--- config.mk ---
export PLATFORM = asap7
export DESIGN_NAME = axi_lite_master_arbiter_flat
export DESIGN_NICKNAME = d
export VERILOG_FILES = /design/src/rtl/axi_arb_pkg.sv /design/src/rtl/axi_lite_master_arbiter_if.sv /design/src/rtl/axi_arb_picker.sv /design/src/rtl/axi_lite_master_arbiter.sv /design/src/flat_wrapper.sv
export SDC_FILE = /design/constraint.sdc
export NUM_CORES = 1
export LEC_CHECK = 0
export BUFFER_PORTS_ARGS = -buffer_cell BUFx2_ASAP7_75t_R
export CAP_MARGIN = 10
export CORE_AREA = 0.8 0.8 13.3 13.5
export CORNER = WC
export CTS_BUF_LIST = BUFx16f_ASAP7_75t_R
export CTS_CLUSTER_DIAMETER = 15
export CTS_CLUSTER_SIZE = 24
export DETAILED_ROUTE_END_ITERATION = 8
export DIE_AREA = 0 0 14.1 14.3
export GPL_ROUTABILITY_DRIVEN = 0
export GPL_TIMING_DRIVEN = 0
export PLACE_DENSITY_LB_ADDON = 0.15
export REMOVE_ABC_BUFFERS = 1
export SLEW_MARGIN = 20
export SYNTH_ARGS = -nofsm -noshare
export SYNTH_HDL_FRONTEND = slang
export SYNTH_SLANG_ARGS = --single-unit
--- constraint.sdc ---
# times in ps, capacitances in fF
create_clock -name CLK -period 387 [get_ports CLK]
set_input_delay 77.4 -clock CLK [delete_from_list [all_inputs] [get_ports CLK]]
set_output_delay 77.4 -clock CLK [all_outputs]
set_load 10 [all_outputs]
--- src/rtl/axi_arb_pkg.sv ---
//==============================================================================
// Module      : axi_arb_pkg
// Description : Shared constants and state type for the AXI4-lite two-requester
//               arbiter (axi_lite_master_arbiter).
// Revision    : 1.0 - initial release
//==============================================================================
`default_nettype none

package axi_arb_pkg;

    localparam logic [1:0] ST_IDLE = 2'd0;
    localparam logic [1:0] ST_WR   = 2'd1;
    localparam logic [1:0] ST_RD   = 2'd2;

    localparam int NREQ    = 2;
    localparam int REQ_SPI = 0;
    localparam int REQ_CPU = 1;

    typedef enum logic [1:0] {
        S_IDLE = ST_IDLE,
        S_WR   = ST_WR,
        S_RD   = ST_RD
    } arb_state_e;

endpackage

`default_nettype wire

--- src/rtl/axi_lite_master_arbiter_if.sv ---
//==============================================================================
// Module      : axi_lite_master_arbiter_if
// Description : Requester-side (s_*) and fabric-side (axi_*) AXI4-lite signals
//               of the arbiter. 'master' is the arbiter's view, 'slave' is the
//               view of the surrounding requesters and fabric.
// Revision    : 1.0 - initial release
//==============================================================================
`default_nettype none

interface axi_lite_master_arbiter_if #(
    parameter int sword = 32
);
    import axi_arb_pkg::*;

    // Requester side, bit/slice i belongs to requester i
    logic [NREQ-1:0]           s_awvalid, s_wvalid, s_bready, s_arvalid, s_rready;
    logic [NREQ-1:0]           s_awready, s_wready, s_bvalid, s_arready, s_rvalid;
    logic [NREQ*sword-1:0]     s_awaddr, s_araddr, s_wdata;
    logic [NREQ*3-1:0]         s_awprot, s_arprot;
    logic [NREQ*sword/8-1:0]   s_wstrb;
    logic [sword-1:0]          s_rdata;

    // Fabric side
    logic                      axi_awvalid, axi_wvalid, axi_bready, axi_arvalid, axi_rready;
    logic                      axi_awready, axi_wready, axi_bvalid, axi_arready, axi_rvalid;
    logic [sword-1:0]          axi_awaddr, axi_araddr, axi_wdata;
    logic [2:0]                axi_awprot, axi_arprot;
    logic [sword/8-1:0]        axi_wstrb;
    logic [sword-1:0]          axi_rdata;

    modport master (
        input  s_awvalid, s_wvalid, s_bready, s_arvalid, s_rready,
        input  s_awaddr, s_araddr, s_wdata, s_awprot, s_arprot, s_wstrb,
        output s_awready, s_wready, s_bvalid, s_arready, s_rvalid, s_rdata,
        output axi_awvalid, axi_wvalid, axi_bready, axi_arvalid, axi_rready,
        output axi_awaddr, axi_araddr, axi_wdata, axi_awprot, axi_arprot, axi_wstrb,
        input  axi_awready, axi_wready, axi_bvalid, axi_arready, axi_rvalid, axi_rdata
    );

    modport slave (
        output s_awvalid, s_wvalid, s_bready, s_arvalid, s_rready,
        output s_awaddr, s_araddr, s_wdata, s_awprot, s_arprot, s_wstrb,
        input  s_awready, s_wready, s_bvalid, s_arready, s_rvalid, s_rdata,
        input  axi_awvalid, axi_wvalid, axi_bready, axi_arvalid, axi_rready,
        input  axi_awaddr, axi_araddr, axi_wdata, axi_awprot, axi_arprot, axi_wstrb,
        output axi_awready, axi_wready, axi_bvalid, axi_arready, axi_rvalid, axi_rdata
    );

endinterface

`default_nettype wire

--- src/rtl/axi_arb_picker.sv ---
//==============================================================================
// Module      : axi_arb_picker
// Description : Chooses the winning requester. AXI_ARB_ROUND_ROBIN_EN selects
//               round-robin with a pointer register; otherwise requester 0
//               has fixed priority.
// Revision    : 1.0 - initial release
//==============================================================================
`default_nettype none

module axi_arb_picker
    import axi_arb_pkg::*;
(
    input  wire logic [NREQ-1:0] i_req,
`ifdef AXI_ARB_ROUND_ROBIN_EN
    input  wire logic            clk,
    input  wire logic            rst,
    input  wire logic            i_complete,
    input  wire logic            i_served,
`endif
    output logic                 o_winner
);

`ifdef AXI_ARB_ROUND_ROBIN_EN
    // Pointer names the requester favoured on the next tie
    logic r_ptr;

    always_ff @(posedge clk) begin
        if (rst) begin
            r_ptr <= 1'b0;
        end else if (i_complete) begin
            r_ptr <= ~i_served;
        end
    end

    always_comb begin
        o_winner = 1'b0;
        if (i_req[REQ_SPI] && i_req[REQ_CPU]) begin
            o_winner = r_ptr;
        end else if (i_req[REQ_CPU]) begin
            o_winner = 1'b1;
        end
    end
`else
    assign o_winner = ~i_req[REQ_SPI] & i_req[REQ_CPU];
`endif

endmodule

`default_nettype wire

--- src/rtl/axi_lite_master_arbiter.sv ---
//==============================================================================
// Module      : axi_lite_master_arbiter
// Description : Grants whole AXI4-lite transactions from two requesters onto
//               one master port with zero-latency pass-through.
//               Optional macro AXI_ARB_ROUND_ROBIN_EN enables round-robin.
// Revision    : 1.0 - initial release
//==============================================================================
`default_nettype none

module axi_lite_master_arbiter
    import axi_arb_pkg::*;
#(
    parameter int sword = 32
)
(
    input  wire logic                 CLK,
    input  wire logic                 RST,
    axi_lite_master_arbiter_if.master bus
);

    arb_state_e       r_state;
    arb_state_e       w_state_nxt;
    logic             r_grant;
    logic             r_aw_done;
    logic             r_w_done;
    logic             r_ar_done;
    logic             w_winner;
    logic             w_complete;
    logic [NREQ-1:0]  w_req;
    logic             w_aw_hs;
    logic             w_w_hs;
    logic             w_ar_hs;

    assign w_req   = bus.s_awvalid | bus.s_arvalid;
    assign w_aw_hs = bus.axi_awvalid & bus.axi_awready;
    assign w_w_hs  = bus.axi_wvalid  & bus.axi_wready;
    assign w_ar_hs = bus.axi_arvalid & bus.axi_arready;

    axi_arb_picker u_picker (
        .i_req      (w_req),
`ifdef AXI_ARB_ROUND_ROBIN_EN
        .clk        (CLK),
        .rst        (RST),
        .i_complete (w_complete),
        .i_served   (r_grant),
`endif
        .o_winner   (w_winner)
    );

    // Payloads always follow the registered grant, so reset shows requester 0
    assign bus.axi_awaddr = r_grant ? bus.s_awaddr[2*sword-1 -: sword]     : bus.s_awaddr[sword-1:0];
    assign bus.axi_araddr = r_grant ? bus.s_araddr[2*sword-1 -: sword]     : bus.s_araddr[sword-1:0];
    assign bus.axi_wdata  = r_grant ? bus.s_wdata[2*sword-1 -: sword]      : bus.s_wdata[sword-1:0];
    assign bus.axi_wstrb  = r_grant ? bus.s_wstrb[2*sword/8-1 -: sword/8]  : bus.s_wstrb[sword/8-1:0];
    assign bus.axi_awprot = r_grant ? bus.s_awprot[5:3] : bus.s_awprot[2:0];
    assign bus.axi_arprot = r_grant ? bus.s_arprot[5:3] : bus.s_arprot[2:0];
    assign bus.s_rdata    = bus.axi_rdata;

    always_ff @(posedge CLK) begin
        if (RST) begin
            r_state   <= S_IDLE;
            r_grant   <= 1'b0;
            r_aw_done <= 1'b0;
            r_w_done  <= 1'b0;
            r_ar_done <= 1'b0;
        end else begin
            r_state <= w_state_nxt;
            if (r_state == S_IDLE && (|w_req)) begin
                r_grant <= w_winner;
            end
            if (w_complete) begin
                r_aw_done <= 1'b0;
                r_w_done  <= 1'b0;
                r_ar_done <= 1'b0;
            end else begin
                r_aw_done <= r_aw_done | w_aw_hs;
                r_w_done  <= r_w_done  | w_w_hs;
                r_ar_done <= r_ar_done | w_ar_hs;
            end
        end
    end

    always_comb begin
        w_state_nxt     = r_state;
        w_complete      = 1'b0;
        bus.axi_awvalid = 1'b0;
        bus.axi_wvalid  = 1'b0;
        bus.axi_bready  = 1'b0;
        bus.axi_arvalid = 1'b0;
        bus.axi_rready  = 1'b0;
        bus.s_awready   = '0;
        bus.s_wready    = '0;
        bus.s_bvalid    = '0;
        bus.s_arready   = '0;
        bus.s_rvalid    = '0;

        case (r_state)
            S_IDLE: begin
                // Write wins over read when the winner presents both
                if (|w_req) begin
                    w_state_nxt = bus.s_awvalid[w_winner] ? S_WR : S_RD;
                end
            end
            S_WR: begin
                bus.axi_awvalid         = bus.s_awvalid[r_grant] & ~r_aw_done;
                bus.s_awready[r_grant]  = bus.axi_awready & ~r_aw_done;
                bus.axi_wvalid          = bus.s_wvalid[r_grant] & ~r_w_done;
                bus.s_wready[r_grant]   = bus.axi_wready & ~r_w_done;
                bus.axi_bready          = bus.s_bready[r_grant];
                bus.s_bvalid[r_grant]   = bus.axi_bvalid;
                if (bus.axi_bvalid && bus.s_bready[r_grant]) begin
                    w_state_nxt = S_IDLE;
                    w_complete  = 1'b1;
                end
            end
            S_RD: begin
                bus.axi_arvalid         = bus.s_arvalid[r_grant] & ~r_ar_done;
                bus.s_arready[r_grant]  = bus.axi_arready & ~r_ar_done;
                bus.axi_rready          = bus.s_rready[r_grant];
                bus.s_rvalid[r_grant]   = bus.axi_rvalid;
                if (bus.axi_rvalid && bus.s_rready[r_grant]) begin
                    w_state_nxt = S_IDLE;
                    w_complete  = 1'b1;
                end
            end
            default: begin
                w_state_nxt = S_IDLE;
            end
        endcase
    end

endmodule

`default_nettype wire
--- src/flat_wrapper.sv ---
// flat-port wrapper written by rule: the top's interface ports become plain ports
module axi_lite_master_arbiter_flat import axi_arb_pkg::*;
#(
    parameter int sword = 32
)
  (CLK, RST, bus_s_awvalid, bus_s_wvalid, bus_s_bready, bus_s_arvalid, bus_s_rready, bus_s_awaddr, bus_s_araddr, bus_s_wdata, bus_s_awprot, bus_s_arprot, bus_s_wstrb, bus_s_awready, bus_s_wready, bus_s_bvalid, bus_s_arready, bus_s_rvalid, bus_s_rdata, bus_axi_awvalid, bus_axi_wvalid, bus_axi_bready, bus_axi_arvalid, bus_axi_rready, bus_axi_awaddr, bus_axi_araddr, bus_axi_wdata, bus_axi_awprot, bus_axi_arprot, bus_axi_wstrb, bus_axi_awready, bus_axi_wready, bus_axi_bvalid, bus_axi_arready, bus_axi_rvalid, bus_axi_rdata);
  axi_lite_master_arbiter_if #(.sword(sword)) bus_i ();
  input  wire logic CLK;
  input  wire logic RST;
  input wire logic [$bits(bus_i.s_awvalid)-1:0] bus_s_awvalid;
  input wire logic [$bits(bus_i.s_wvalid)-1:0] bus_s_wvalid;
  input wire logic [$bits(bus_i.s_bready)-1:0] bus_s_bready;
  input wire logic [$bits(bus_i.s_arvalid)-1:0] bus_s_arvalid;
  input wire logic [$bits(bus_i.s_rready)-1:0] bus_s_rready;
  input wire logic [$bits(bus_i.s_awaddr)-1:0] bus_s_awaddr;
  input wire logic [$bits(bus_i.s_araddr)-1:0] bus_s_araddr;
  input wire logic [$bits(bus_i.s_wdata)-1:0] bus_s_wdata;
  input wire logic [$bits(bus_i.s_awprot)-1:0] bus_s_awprot;
  input wire logic [$bits(bus_i.s_arprot)-1:0] bus_s_arprot;
  input wire logic [$bits(bus_i.s_wstrb)-1:0] bus_s_wstrb;
  output wire logic [$bits(bus_i.s_awready)-1:0] bus_s_awready;
  output wire logic [$bits(bus_i.s_wready)-1:0] bus_s_wready;
  output wire logic [$bits(bus_i.s_bvalid)-1:0] bus_s_bvalid;
  output wire logic [$bits(bus_i.s_arready)-1:0] bus_s_arready;
  output wire logic [$bits(bus_i.s_rvalid)-1:0] bus_s_rvalid;
  output wire logic [$bits(bus_i.s_rdata)-1:0] bus_s_rdata;
  output wire logic [$bits(bus_i.axi_awvalid)-1:0] bus_axi_awvalid;
  output wire logic [$bits(bus_i.axi_wvalid)-1:0] bus_axi_wvalid;
  output wire logic [$bits(bus_i.axi_bready)-1:0] bus_axi_bready;
  output wire logic [$bits(bus_i.axi_arvalid)-1:0] bus_axi_arvalid;
  output wire logic [$bits(bus_i.axi_rready)-1:0] bus_axi_rready;
  output wire logic [$bits(bus_i.axi_awaddr)-1:0] bus_axi_awaddr;
  output wire logic [$bits(bus_i.axi_araddr)-1:0] bus_axi_araddr;
  output wire logic [$bits(bus_i.axi_wdata)-1:0] bus_axi_wdata;
  output wire logic [$bits(bus_i.axi_awprot)-1:0] bus_axi_awprot;
  output wire logic [$bits(bus_i.axi_arprot)-1:0] bus_axi_arprot;
  output wire logic [$bits(bus_i.axi_wstrb)-1:0] bus_axi_wstrb;
  input wire logic [$bits(bus_i.axi_awready)-1:0] bus_axi_awready;
  input wire logic [$bits(bus_i.axi_wready)-1:0] bus_axi_wready;
  input wire logic [$bits(bus_i.axi_bvalid)-1:0] bus_axi_bvalid;
  input wire logic [$bits(bus_i.axi_arready)-1:0] bus_axi_arready;
  input wire logic [$bits(bus_i.axi_rvalid)-1:0] bus_axi_rvalid;
  input wire logic [$bits(bus_i.axi_rdata)-1:0] bus_axi_rdata;
  assign bus_i.s_awvalid = bus_s_awvalid;
  assign bus_i.s_wvalid = bus_s_wvalid;
  assign bus_i.s_bready = bus_s_bready;
  assign bus_i.s_arvalid = bus_s_arvalid;
  assign bus_i.s_rready = bus_s_rready;
  assign bus_i.s_awaddr = bus_s_awaddr;
  assign bus_i.s_araddr = bus_s_araddr;
  assign bus_i.s_wdata = bus_s_wdata;
  assign bus_i.s_awprot = bus_s_awprot;
  assign bus_i.s_arprot = bus_s_arprot;
  assign bus_i.s_wstrb = bus_s_wstrb;
  assign bus_s_awready = bus_i.s_awready;
  assign bus_s_wready = bus_i.s_wready;
  assign bus_s_bvalid = bus_i.s_bvalid;
  assign bus_s_arready = bus_i.s_arready;
  assign bus_s_rvalid = bus_i.s_rvalid;
  assign bus_s_rdata = bus_i.s_rdata;
  assign bus_axi_awvalid = bus_i.axi_awvalid;
  assign bus_axi_wvalid = bus_i.axi_wvalid;
  assign bus_axi_bready = bus_i.axi_bready;
  assign bus_axi_arvalid = bus_i.axi_arvalid;
  assign bus_axi_rready = bus_i.axi_rready;
  assign bus_axi_awaddr = bus_i.axi_awaddr;
  assign bus_axi_araddr = bus_i.axi_araddr;
  assign bus_axi_wdata = bus_i.axi_wdata;
  assign bus_axi_awprot = bus_i.axi_awprot;
  assign bus_axi_arprot = bus_i.axi_arprot;
  assign bus_axi_wstrb = bus_i.axi_wstrb;
  assign bus_i.axi_awready = bus_axi_awready;
  assign bus_i.axi_wready = bus_axi_wready;
  assign bus_i.axi_bvalid = bus_axi_bvalid;
  assign bus_i.axi_arready = bus_axi_arready;
  assign bus_i.axi_rvalid = bus_axi_rvalid;
  assign bus_i.axi_rdata = bus_axi_rdata;
  axi_lite_master_arbiter #(.sword(sword)) u_core (.CLK(CLK), .RST(RST), .bus(bus_i));
endmodule
# [Word-level counts from Yosys, hierarchy flattened]
# Cells that the tools add are included.
[totals] memories=0 mem_bits_ro=0 wordCells=82 mem_bits_rw=0 latchBits=0 inputBits=261 ff_bits=6
[classes] reduce_logical=8 addsub=0 n_div=0 n_mux=38 n_shift=0 eq_ne=5 magnitude_cmp=3 bitwise=23 multipliers=0
[op_table] operator="two-way mux 32 bit" count=3
[op_table] operator="two-way mux 1 bit" count=20
[op_table] operator="two-way mux 2 bit" count=9
[op_table] operator="bitwise AND 1 bit" count=10
[op_table] operator="bitwise AND 2 bit" count=5
[op_table] operator="two-way mux 3 bit" count=2
[op_table] operator="case mux 2 bit (3 select lines)" count=1
[op_table] operator="logical AND 1 bit" count=4
[op_table] operator="< comparator 1 x 2 -> 1 bit, second input constant" count=2
[op_table] operator="two-way mux 4 bit" count=1
[op_table] operator="inequality test 2 x 1 -> 1 bit, second input constant" count=2
[op_table] operator="inverter 1 bit" count=4
[op_table] operator="OR reduction 2 bit" count=2
[op_table] operator="bitwise OR 1 bit" count=3
[op_table] operator="AND reduction 3 bit" count=1
[op_table] operator="== test 2 x 1 -> 1 bit, second input constant" count=1
[op_table] operator="== test 2 bit, second input constant" count=1
[op_table] operator="logical NOT 2 bit" count=1
[op_table] operator="inequality test 2 bit, second input constant" count=1
[op_table] operator="bitwise OR 2 bit" count=1
[op_table] operator="case mux 1 bit (2 select lines)" count=1
[op_table] operator="demux 1 bit (select 1 bit)" count=1
[op_table] operator="greater-or-equal comparator 1 bit, second input constant" count=1

# [Depth between registers and ports, before layout]
[logic_depth] word_depth=8 mapped_depth=5 ltp_nobuf=4

# [Hierarchy]
# A second synthesis with hierarchy kept.
[hier_totals] cells_unflattened=343 area_unflattened_um2=31.026
[by_module_without_submodules] mod="axi_lite_master_arbiter" area_per_inst_um2=30.822 cells_per_inst=341 seq_area_each_um2=1.750 n_inst=1
[by_module_without_submodules] mod="axi_arb_picker" area_per_inst_um2=0.204 cells_per_inst=2 seq_area_each_um2=0.000 n_inst=1

# [Least setup slack after synthesis]
# No wires, ideal clock.
[synth_timing] path_kind="reg-to-output" from="register u_core.r_grant" to="output port bus_s_awready[1]" path_slack_ps=-30.1 path_stages_with_launch=5 arrival_ps=339.7 cell_sequence="DFFHQNx1 INVx2 BUFx2 AND3x1 AND3x1"
[synth_via] elab_chain_cells=6 word_cells_on_any_way=7 classes_between="2 x order compare; 3 x mux; 1 x bitwise; 1 x reduce/logical"
[synth_lines] item="start: declaration" line="axi_lite_master_arbiter.sv:23" text="logic r_grant;"
[synth_lines] item="start signal: assignment" line="axi_lite_master_arbiter.sv:69" text="r_grant <= w_winner;"
[synth_lines] item="< comparator 1 x 2 -> 1 bit (implied by the code) / greater-or-equal comparator 1 bit (equally long branches)" line="axi_lite_master_arbiter.sv:106" text="bus.s_awready[r_grant] = bus.axi_awready & ~r_aw_done;"
[synth_lines] item="logical AND 1 bit (implied by the code)" line="axi_lite_master_arbiter.sv:106"
[synth_lines] item="two-way mux 1 bit (implied by the code)" line="axi_lite_master_arbiter.sv:106"
[synth_lines] item="demux 1 bit (select 1 bit) (*)" line="axi_lite_master_arbiter.sv:106"
[synth_lines] item="bitwise AND 2 bit (no source line) (*)"
[synth_lines] item="two-way mux 2 bit (*)" line="axi_lite_master_arbiter.sv:97" text="case (r_state)"
[synth_lines] item="end: declaration" line="flat_wrapper.sv:21" text="output wire logic [$bits(bus_i.s_awready)-1:0] bus_s_awready;"
# Mark *: on every way between the ends. The rest lies on a longest branch, timed or not.

# [Worst setup path in the final report]
[layout_timing] from="register u_core.r_grant" to="output port bus_axi_awvalid"
[layout_via] elab_chain_cells=4
[layout_lines] item="two-way mux 1 bit (implied by the code) (2 in a row)" line="axi_lite_master_arbiter.sv:105" text="bus.axi_awvalid = bus.s_awvalid[r_grant] & ~r_aw_done;"
[layout_lines] item="bitwise AND 1 bit" line="axi_lite_master_arbiter.sv:105"
[layout_lines] item="two-way mux 1 bit" line="axi_lite_master_arbiter.sv:97"
[layout_lines] item="end: declaration" line="flat_wrapper.sv:27" text="output wire logic [$bits(bus_i.axi_awvalid)-1:0] bus_axi_awvalid;"
# Every way passes these cells. The select of a mux whose other input is x is not followed.

==> flow_summary.ini <==
[run_status]
run_status = finished, violations left
violations = setup timing

[layout]
antenna-diode-count = 0
fraction_of_final_layout_cells_with_drive_strength_greater_than_1_pct = 77.7
area_delta_synth_final_pct = 132
final_nets = 922
final_cell_area_um2 = 70.3

[setup_path]
worst_r2r_endpoint = u_core.r_state[1]$_SDFFE_PP0P_
crit_end = bus_axi_awvalid
ordered_list_of_cells_on_the_worst_path = BUFx12f, BUFx16f, CKINVDCx16, AO21x1, AND3x1, BUFx6f
r2r_startpoint = u_core.r_grant$_SDFFE_PP0P_
critical_path_class = flop to primary output
regToRegSetupSlack_ps = 6
worst_ep_required_time_ps = 310
worst_path_arrival_ps = 381
crit_path_max_incr_delay_ps = 111
critical_path.max_fanout = 11
end_kind = primary output
crit_path_top_delay_cell = DFFHQNx3
worst_setup_path_start_kind = flop
timing.reg2reg.worst_path_depth = 7
startpoint = u_core.r_grant$_SDFFE_PP0P_

[logic_synthesis]
combinational_family_with_the_most_area_after_synthesis = simple AND/OR/NAND/NOR gates
ys_ff_latch = 6
synth_simple_gate_area_share_pct = 40.7
ys_types = 19
synth_area_leaders = AND2x2 34%, AO21x1 32%, BUFx2 14%
synth_xor_xnor_area_share_pct = 0
synth_top_cell_by_area = AND2x2
post_synth_inst_count = 338
synth_fa_ha_area_share_pct = 0
seq_area_frac_synth_pct = 5.78
post_synth_instance_area_um2 = 30.3
synth.yosys.warnings = 1
synth_compound_area_share_pct = 37.3
avgSynthCellArea_um2 = 0.0895
yosys.area.top_type_share_pct = 34.1

[routing]
post_drt_wl_per_cell_um = 2.30
vias = 4510
drt_first_pass_iters = 3
antenna_violating_nets_post_route = 0
drt_iter0_markers = 49
wirelength_um = 1740
drcViolationCount = 0
avgViaCountPerCell = 5.98

[sta]
worst_pin_slew_ps = 65.0
finalHoldViolCount = 0
finalWorstSetupSlack_ps = -71.9
fmax_mhz = 2180
finClkSkew_ps = 0.775
slew-limit-headroom_pct = 79.7
final.min_clock_period_ps = 459
finalSetupViolCount = 120
final_max_slew_viol_count = 0
grt_setup_unrepaired = true
fin_crit_sh_pct = 119

[placed_design]
placed_cell_area_um2 = 55.3
io_buffers = 349
detailedPlacementHpwl_um = 1380

[die]
dieArea_um2 = 202
initial_core_util_pct = 19.1
fp.dieH_um = 14.3
floorplan.die.width_um = 14.1
core-area_um2 = 158
pin_count = 414
rows = 47

[clocking]
clk_pin_slew_ps = 10
cts_buffer_depth = 2
clkSinkCount = 6
htreeDepth = 1
worst_skew_pair.late_latency_ps = 47
clock_buffers_created_by_tritoncts = 3
cts_tree = done
cts.root.buffer_cell = BUFx16f

[grt]
grt_start_max_net_pins = 37
first_global_vias = 4894
grt_use_total_pct = 9.96
remaining_global_route_overflow = 0
grt_pass1_wl_um = 2480

[power]
cellLeakagePower_nw = 1130
vdd.ir_drop.worst_uv = 1360
totalPowerFinal_w = 0.000481
power.density_cell_area_nw_per_um2 = 6840

[hold_path]
hold_path.class = input pin to flop
timing.hold.worst_path_depth = 2

[job]
cap_viol_max_count = 0
[cell families after synthesis]
family          Yosys count
flops                     6
buf+inv                  70
simple gates            138
compound gates          124
[worst min-delay path by stage]
stage	startpoint	end
final	RST	u_core.r_state[0]$_SDFFE_PP0P_
after global routing	RST	u_core.r_state[0]$_SDFFE_PP0P_
after CTS	RST	u_core.r_state[0]$_SDFFE_PP0P_
after detailed placement	RST	u_core.r_state[0]$_SDFFE_PP0P_
after global placement	RST	u_core.r_state[0]$_SDFFE_PP0P_
after floorplan	RST	u_core.r_state[0]$_SDFFE_PP0P_
[layer usage]
metal | wire length [um] | up-vias | GRT usage, %
M7 | 0 | - | 0
M6 | 63 | 6 | 3.92
M5 | 213 | 32 | 6.51
M4 | 329 | 259 | 9.24
M3 | 678 | 442 | 17.8
M2 | 452 | 2028 | 14.0
M1 | - | 1743 | -
[state kept, by name, indices dropped and copies added, names as in the netlist]
name / count
u_core.r_state: 2
u_core.r_aw_done: 1
u_core.r_grant: 1
u_core.r_w_done: 1
u_core.r_ar_done: 1
[area by class of cell]
cell class	instances	area (um^2)
Multi-Input combinational cell	262	24.0
Clock buffer	3	0.962
Fill cell	858	88.0
Tap cell	94	2.74
Timing Repair inverter	3	0.554
Sequential cell	6	1.78
Timing Repair Buffer	376	39.3
Clock inverter	1	0.0437
Inverter	9	0.802
[layout by cell type, fill, tap and decap left out, types with 2 or more instances in the layout]
master,instances
AO21x1,112
BUFx8,3
BUFx16f,6
INVx1,8
AND2x2,112
AND2x4,7
BUFx12f,8
AOI211x1,2
AND4x1,7
DFFHQNx1,5
BUFx3,2
BUFx6f,123
OA21x2,2
BUFx2,236
AND3x1,8
OA211x2,5
[cell usage after synthesis (all sizes together)]
master	n
AND2	119
AND3	9
AND4	7
AO21	113
AOI21	1
AOI211	2
BUF	61
DFFHQN	6
INV	9
NAND2	1
NAND3	1
OA21	2
OA211	5
OAI21	1
OR3	1
[timing repair]
| item | CTS | global route |
|---|---|---|
| hold buffers | 0 | 0 |
| gates cloned | 10 | 0 |
| setup endpoints to repair | 126 | 122 |
| setup buffers | 11 | 4 |
| endpoints found under the hold margin | 0 | 0 |
| pin swaps | 7 | 1 |
| resized for setup | 398 | 10 |
[worst max-delay path, delay by kind of cell, from the launching register on]
kind                   cells  cell delay [ps]
and+or+nand+nor            1               46
AOI/OAI and AO/OA          1               38
DFF                        1              111
buffers and inverters      4              133
[through the flow]
step / hold WS [ps] / setup WS (ps) / util, % / TNS [ps] / cells
6_report: 58.5 / -71.9 / 44.4 / -6730 / 754
2_1_floorplan: 70.4 / -709 / - / -84127 / 277
5_1_grt: 58.5 / -83.4 / 44.4 / -7933 / 754
3_3_place_gp: 105 / -1016 / 34.1 / -119071 / 720
4_1_cts: 55.8 / -71.4 / 43.9 / -6665 / 750
3_5_place_dp: 106 / -164 / 34.9 / -15351 / 725
[power by group]
| part | total [W] | leakage (nW) | switching [W] | internal [W] |
|---|---|---|---|---|
| clock network | 0.0000513 | 21.6 | 0.00000923 | 0.0000420 |
| logic | 0.000411 | 1090 | 0.000224 | 0.000186 |
| registers | 0.0000186 | 17.0 | 0.00000150 | 0.0000171 |
| total | 0.000481 | 1130 | 0.000235 | 0.000245 |
Power figures use the tool's default switching activity.
